## config.mk

```make
export PLATFORM = ihp-sg13g2
export DESIGN_NAME = ctrl_transaccion
export DESIGN_NICKNAME = d
export VERILOG_FILES = /design/src/rtl/ctrl_transaccion.sv
export SDC_FILE = /design/constraint.sdc
export NUM_CORES = 1
export LEC_CHECK = 0
export BUFFER_PORTS_ARGS = -buffer_cell sg13g2_buf_2
export CAP_MARGIN = 20
export CORE_ASPECT_RATIO = 0.8
export CORE_MARGIN = 17
export CORE_UTILIZATION = 25
export DETAILED_ROUTE_END_ITERATION = 10
export PLACE_DENSITY_LB_ADDON = 0.1
export SKIP_LAST_GASP = 1
export SYNTH_ARGS = -nofsm -noshare
export SYNTH_HDL_FRONTEND = slang
export SYNTH_SLANG_ARGS = --single-unit
```

## constraint.sdc

```tcl
create_clock -name clk -period 1.15 [get_ports clk]
set_clock_uncertainty 0.1 [all_clocks]
set_input_delay 0.0575 -clock clk [delete_from_list [all_inputs] [get_ports clk]]
set_output_delay 0.0575 -clock clk [all_outputs]
set_load 0.02 [all_outputs]
```

## src/rtl/ctrl_transaccion.sv

```systemverilog
// Transaction-layer controller: sequences RESET/INIT/IDLE/ACTIVE/ERROR and latches FIFO thresholds.
// Optional macro CTRL_ERROR_CAPTURE_EN builds a register that snapshots error_fifo on ERROR entry.
module ctrl_transaccion #(
    parameter int unsigned TH_WIDTH  = 3,
    parameter int unsigned IDLE_WAIT = 2
) (
    input  logic                clk,
    input  logic                reset,
    input  logic                init,
    input  logic [TH_WIDTH-1:0] umbral_af_in,
    input  logic [TH_WIDTH-1:0] umbral_ae_in,
    input  logic [3:0]          empty_in,
    input  logic [3:0]          empty_out,
    input  logic [7:0]          error_fifo,
    output logic [2:0]          state,
    output logic [TH_WIDTH-1:0] umbral_af,
    output logic [TH_WIDTH-1:0] umbral_ae,
    output logic                idle_out,
    output logic                active_out,
    output logic                error_out,
    output logic                arb_enable,
    output logic [7:0]          error_src
);

    typedef enum logic [2:0] {
        StReset  = 3'd0,
        StInit   = 3'd1,
        StIdle   = 3'd2,
        StActive = 3'd3,
        StError  = 3'd4
    } state_e;

    localparam logic [3:0] WaitLast = 4'(IDLE_WAIT - 1);

    state_e              state_q, state_d;
    logic [3:0]          idle_cnt_q, idle_cnt_d;
    logic [TH_WIDTH-1:0] af_q, af_d;
    logic [TH_WIDTH-1:0] ae_q, ae_d;

    logic all_empty;
    logic any_error;
    logic cfg_valid;

    assign all_empty = (empty_in == 4'hF) && (empty_out == 4'hF);
    assign any_error = |error_fifo;
    assign cfg_valid = umbral_ae_in < umbral_af_in;

    always_ff @(posedge clk) begin
        if (reset) begin
            state_q    <= StReset;
            idle_cnt_q <= '0;
            af_q       <= '0;
            ae_q       <= '0;
        end else begin
            state_q    <= state_d;
            idle_cnt_q <= idle_cnt_d;
            af_q       <= af_d;
            ae_q       <= ae_d;
        end
    end

    always_comb begin
        state_d = state_q;
        case (state_q)
            StReset: state_d = StInit;
            StInit: begin
                if (!init && cfg_valid) begin
                    state_d = StIdle;
                end
            end
            StIdle: begin
                if (any_error) begin
                    state_d = StError;
                end else if (init) begin
                    state_d = StInit;
                end else if (empty_in != 4'hF) begin
                    state_d = StActive;
                end
            end
            StActive: begin
                if (any_error) begin
                    state_d = StError;
                end else if (init) begin
                    state_d = StInit;
                end else if (all_empty && (idle_cnt_q == WaitLast)) begin
                    state_d = StIdle;
                end
            end
            StError: state_d = StError;
            default: state_d = StReset;
        endcase
    end

    // Counter only survives while staying in ACTIVE, so every entry sees it cleared.
    always_comb begin
        idle_cnt_d = '0;
        if ((state_q == StActive) && (state_d == StActive) && all_empty) begin
            idle_cnt_d = (idle_cnt_q == 4'hF) ? idle_cnt_q : idle_cnt_q + 4'd1;
        end
    end

    always_comb begin
        af_d = af_q;
        ae_d = ae_q;
        if (state_q == StInit) begin
            af_d = umbral_af_in;
            ae_d = umbral_ae_in;
        end
    end

    always_comb begin
        state      = state_q;
        idle_out   = (state_q == StIdle);
        active_out = (state_q == StActive);
        error_out  = (state_q == StError);
        arb_enable = (state_q == StActive);
        umbral_af  = af_q;
        umbral_ae  = ae_q;
    end

`ifdef CTRL_ERROR_CAPTURE_EN
    logic [7:0] error_src_q, error_src_d;

    always_comb begin
        error_src_d = error_src_q;
        if ((state_q != StError) && (state_d == StError)) begin
            error_src_d = error_fifo;
        end
    end

    always_ff @(posedge clk) begin
        if (reset) begin
            error_src_q <= '0;
        end else begin
            error_src_q <= error_src_d;
        end
    end

    assign error_src = error_src_q;
`else
    assign error_src = 8'h00;
`endif

endmodule

```

Word-level counts from Yosys, hierarchy flattened
Cells that the tools add are included.
{ "totals": {"ff_bits": 13, "inputBits": 25, "output_inout_bits": 21, "wordCells": 34} }
{ "classes": {"add_sub_neg": 1, "n_lt_le_gt_ge": 1, "eq_ne": 10, "mux": 8, "bitwise_logic": 1, "reduce_logical": 9} }
{ "ops": {"columns": ["operator", "n"], "rows": [
  ["two-way mux 3 bit", 7],
  ["one-hot mux 3 bit (5 select lines)", 1],
  ["== test 4 bit, second input constant", 3],
  ["== test 3 x 2 -> 1 bit, second input constant", 3],
  ["OR reduction 8 bit", 1],
  ["logical AND 1 bit", 5],
  ["adder 4 x 1 -> 4 bit, second input constant", 1],
  ["== test 4 x 1 -> 1 bit, second input constant", 1],
  ["inequality test 4 bit, second input constant", 1],
  ["== test 3 x 1 -> 1 bit, second input constant", 1],
  ["== test 3 bit, second input constant", 1],
  ["logical NOT 3 bit", 1],
  ["< comparator 3 bit", 1],
  ["OR reduction 2 bit", 1],
  ["logical NOT 1 bit", 1],
  ["NOT 1 bit", 1]
]} }

Longest topological paths before layout
{ "depth": {"word_depth": 12, "depth_mapped": 5, "depth_no_buf": 5} }

Least setup slack after synthesis
Ideal clock, no wire load.
{ "synth_path": {"kind": "reg2reg", "from": "reg state_q[1], in the netlist state[1]", "to": "reg idle_cnt_q[2]", "setup_ps": 116, "arrival_time_ps": 916, "required_ps": 934, "setup_slack_ps": 18, "stages_incl_launch_ff": 6, "path_buffers": 0, "period_less_slack_ps": 1132, "path_cell_list": "dfrbpq_1 > nor2b_2 > and2_1 > nand2_1 > nor3_1 > and2_1"} }
{ "synth_between": {"word_cells_on_any_way": 18, "cone_classes": "eq/ne (5); mux (8); bitwise (1); reduce/logical (4)"} }
{ "synth_lines": {"columns": ["element", "line", "rtl"], "rows": [
  ["from (decl)", "35", "state_e state_q, state_d;"],
  ["from (signal assigned)", "50", "state_q <= StReset;"],
  ["from (signal assigned)", "55", "state_q <= state_d;"],
  ["== test 3 x 2 -> 1 bit (*)", null, null],
  ["net active_out", "19", "output logic active_out,"],
  ["one-hot mux 3 bit (5 select lines)", "64", "case (state_q)"],
  ["== test 3 x 2 -> 1 bit", "97", "if ((state_q == StActive) && (state_d == StActive) && all_empty) begin"],
  ["logical AND 1 bit (*) (2 in series)", "97", null],
  ["NOT 1 bit (no line) (*)", null, null],
  ["OR reduction 2 bit (no line) (*)", null, null],
  ["to (signal assigned)", "56", "idle_cnt_q <= idle_cnt_d;"],
  ["to (decl)", "36", "logic [3:0] idle_cnt_q, idle_cnt_d;"]
]} }
Mark *: on every way through the listed nets, which the timed path passes. The rest lies on a longest branch.
A chain may end at the register's enable or synchronous reset.

Final worst setup path
{ "layout_path": {"from": "in umbral_af_in[1]", "to": "reg idle_cnt_q[2]"} }
{ "layout_between": {"elab_chain_len": 9} }
{ "layout_rtl": {"columns": ["element", "line", "rtl"], "rows": [
  ["from (decl)", "10", "input logic [TH_WIDTH-1:0] umbral_af_in,"],
  ["< comparator 3 bit", "46", "assign cfg_valid = umbral_ae_in < umbral_af_in;"],
  ["logical AND 1 bit", "67", "if (!init && cfg_valid) begin"],
  ["two-way mux 3 bit", "67", null],
  ["one-hot mux 3 bit (5 select lines)", "64", null],
  ["== test 3 x 2 -> 1 bit", "97", null],
  ["logical AND 1 bit (2 in series)", "97", null],
  ["NOT 1 bit (no line)", null, null],
  ["OR reduction 2 bit (no line)", null, null]
]} }
No other way between the ends.

==> impl_metrics.py <==
metrics = {
    "final_layout": {
        "n_antenna_cell": 0,
        "nets": 185,
        "final_area_um2": 2010,
        "area_delta_synth_final_pct": 42.23,
        "drive_above_1_share_pct": 31.45,
    },
    "grt": {
        "grt_overflow": 0,
        "grt_max_degree": 9,
        "grt_pass1_vias": 840,
        "antenna_found_initial": 0,
        "grt_pass1_wl_mm": 5.198,
        "track_usage_pct": 3.964,
    },
    "sta": {
        "max_freq_mhz": 938.1,
        "period_minus_slack_ns": 1.066,
        "finalHoldViolations": 0,
        "fin_crit_sh_pct": 92.70,
        "relSlewSlack_pct": 93.05,
        "setup_violations": 0,
        "rsz0062_at_grt": "false",
        "tns_ns": 0,
        "worst_pin_slew_ns": 0.1741,
        "drv_fanout": 0,
        "maxSlewViolCount": 0,
    },
    "floorplanning": {
        "core_area_um2": 5367,
        "taps": 0,
        "num_io_pins": 46,
        "dieHeight_um": 101.3,
        "dieArea_um2": 11950,
        "die_w_um": 118.1,
        "start_util_pct": 26.34,
        "rows": 17,
    },
    "placement": {
        "place.gp.congestion": 0.5513,
        "dp_hpwl_mm": 2.874,
        "placed_cell_area_um2": 1834,
        "portBuffers": 37,
    },
    "yosys": {
        "yosysSeqAreaShare_pct": 45.06,
        "ys.flop_type": "dfrbpq_1",
        "ys_warn_count": 1,
        "synth_cell_type_count": 23,
        "synthCells": 97,
        "synth_area_per_cell_um2": 14.57,
        "syn_area_um2": 1413,
        "synth-seq-cells": 13,
    },
    "hold_path": {
        "hold-path-endpoint": "idle_cnt_q[3]$_SDFFE_PP0N_",
        "worstHoldStart": "reset",
        "whs_path_depth": 3,
        "hp-class": "input port to register",
    },
    "drt": {
        "antenna_left": 0,
        "via_per_inst": 4.987,
        "wl_metal2_mm": 1.793,
        "wl_mm": 3.426,
        "wl_metal4_um": 31,
        "wire_per_inst_um": 21.55,
        "dr_wl_metal3_mm": 1.601,
        "drtIter0Drc": 55,
        "firstDrtPassIters": 4,
        "vias": 793,
        "drc": 0,
    },
    "flow_run": {
        "maxCapViolCount": 0,
    },
    "critical_path": {
        "r2r-end": "idle_cnt_q[2]$_SDFFE_PP0N_",
        "critPathArrivalTime_ns": 1.03,
        "worstPathRequired_ns": 1.11,
        "r2r_setup_slack_ns": 0.09,
        "r2r-start": "state[0]$_SDFF_PP0_",
        "startpoint_type": "input port",
        "reg2reg_depth": 5,
        "path_class": "input port to register",
        "path_max_fanout": 3,
        "end_kind": "register",
    },
    "clock_network": {
        "clk_pin_slew_ns": 0.05,
        "numClockSinks": 13,
        "clock_latency_ns": 0.18,
        "clockBufferDepth": 2,
        "cts_made_buffers": 3,
        "cts_root_buf": "buf_4",
        "cts_tree": "done",
        "htreeDepth": 1,
    },
    "power": {
        "power.leakage_nw": 216.3,
        "max-vdd-ir-drop_mv": 2.922,
        "power_density_nw_per_um2": 488.1,
    },
    "outcome": {
        "status": "completed",
    },
}
## worst max-delay path, cell delays in order
cell and delay, ns:
dlygate4sd3_1 0.35, buf_2 0.08, nand2b_1 0.07, a21oi_2 0.10, o21ai_1 0.09, a21oi_1 0.16
and2_1 0.12
## cell usage in the layout, fill, tap and decap left out
master and n:
and2_1 5, nor2b_1 4, dlygate4sd3_1 6, a21oi_1 11
nor2b_2 1, buf_4 3, nand4_1 2, a22oi_1 1
nor2_1 4, a21oi_2 1, nand2b_1 2, or3_1 1
buf_2 37, nor4_1 2, nand2_2 1, tiehi 13
o21ai_1 2, buf_1 6, dfrbpq_1 12, nor4_2 4
or2_1 1, nand2_1 9, inv_1 5, nor3_1 5
nor2_2 2, tielo 8, nand3_1 10, dfrbpq_2 1
## layout make-up
type / count / area [um^2]
tie: 21 / 152.4
clock inverter: 1 / 5.443
inverter: 4 / 21.77
fill: 363 / 3357
sequential: 13 / 638.7
timing repair buffer: 49 / 477.2
multi-input combinational: 68 / 671.3
clock buffer: 3 / 43.55
## per-layer routing
metal / part of all wire (%) / global-route usage (%)
Metal2: 52 / 9.186
Metal3: 47 / 6.906
Metal4: 0.90 / 0
Metal5: 0 / 0
## metrics by stage
step / utilization, % / power [W] / std cells / setup slack (ns) / hold WS, ns
6_report: 37.46 / 0.0009813 / 159 / 0.08397 / 0.03251
5_1_grt: 37.46 / 0.001023 / 159 / 0.009205 / 0.04367
4_1_cts: 36.92 / 0.0009860 / 158 / 0.03742 / 0.02821
3_5_place_dp: 34.18 / 0.0007745 / 148 / 0.07973 / 0.1487
3_3_place_gp: 34.18 / 0.0007735 / 148 / 0.05225 / 0.1398
2_1_floorplan: - / 0.0007209 / 116 / 0.01769 / 0.01022
## synthesized netlist by cell type, drive strengths merged (2+ instances only)
| cell type | count | area (um^2) |
|---|---|---|
| dfrbpq | 13 | 636.9 |
| nor4 | 6 | 97.98 |
| nand3 | 10 | 90.72 |
| and2 | 5 | 45.36 |
| nand2 | 10 | 72.58 |
| nand2b | 2 | 18.14 |
| a21oi | 12 | 108.9 |
| nor3 | 5 | 45.36 |
| nor2b | 5 | 48.99 |
| o21ai | 2 | 18.14 |
| nand4 | 2 | 21.77 |
| nor2 | 6 | 50.80 |
| inv | 4 | 21.77 |
| buf | 10 | 88.91 |
## cells by family after synthesis
logic type	Yosys count	share of synthesized area (%)
AND/OR/NAND/NOR	53	36.33
AO/OA/AOI/OAI	15	9.754
buffers and inverters	14	7.831
flip-flops	13	45.06
other	2	1.027
## repair_timing
item,4_1_cts,5_1_grt
setup buffers,0,1
setup endpoints to repair,0,4
hold buffers,6,0
endpoints found under the hold margin,6,0
gates resized for setup,0,4
## where the power goes
| group | switching (W) | total, W | internal, W |
|---|---|---|---|
| combinational | 0.0000789 | 0.000143 | 0.0000638 |
| clock | 0.000101 | 0.000200 | 0.0000990 |
| sequential | 0.00000710 | 0.000638 | 0.000631 |
| total | 0.000187 | 0.000981 | 0.000794 |
## state kept, by name, summed over array words and instances, names as in the netlist
name        cells
idle_cnt_q      4
umbral_af       3
state           3
umbral_ae       3
## worst max-delay path by stage
stage,slack [ns],start,end
CTS,0.04,umbral_af_in[1],idle_cnt_q[3]$_SDFFE_PP0N_
detailed placement,0.08,state[0]$_SDFF_PP0_,idle_cnt_q[3]$_SDFFE_PP0N_
finish,0.08,umbral_af_in[1],idle_cnt_q[2]$_SDFFE_PP0N_
floorplan,0.02,state[1]$_SDFF_PP0_,idle_cnt_q[2]$_SDFFE_PP0N_
global route,0.009,state[1]$_SDFF_PP0_,idle_cnt_q[1]$_SDFFE_PP0N_
global placement,0.05,state[0]$_SDFF_PP0_,idle_cnt_q[3]$_SDFFE_PP0N_
No activity file was read; power rests on OpenSTA's default activity.
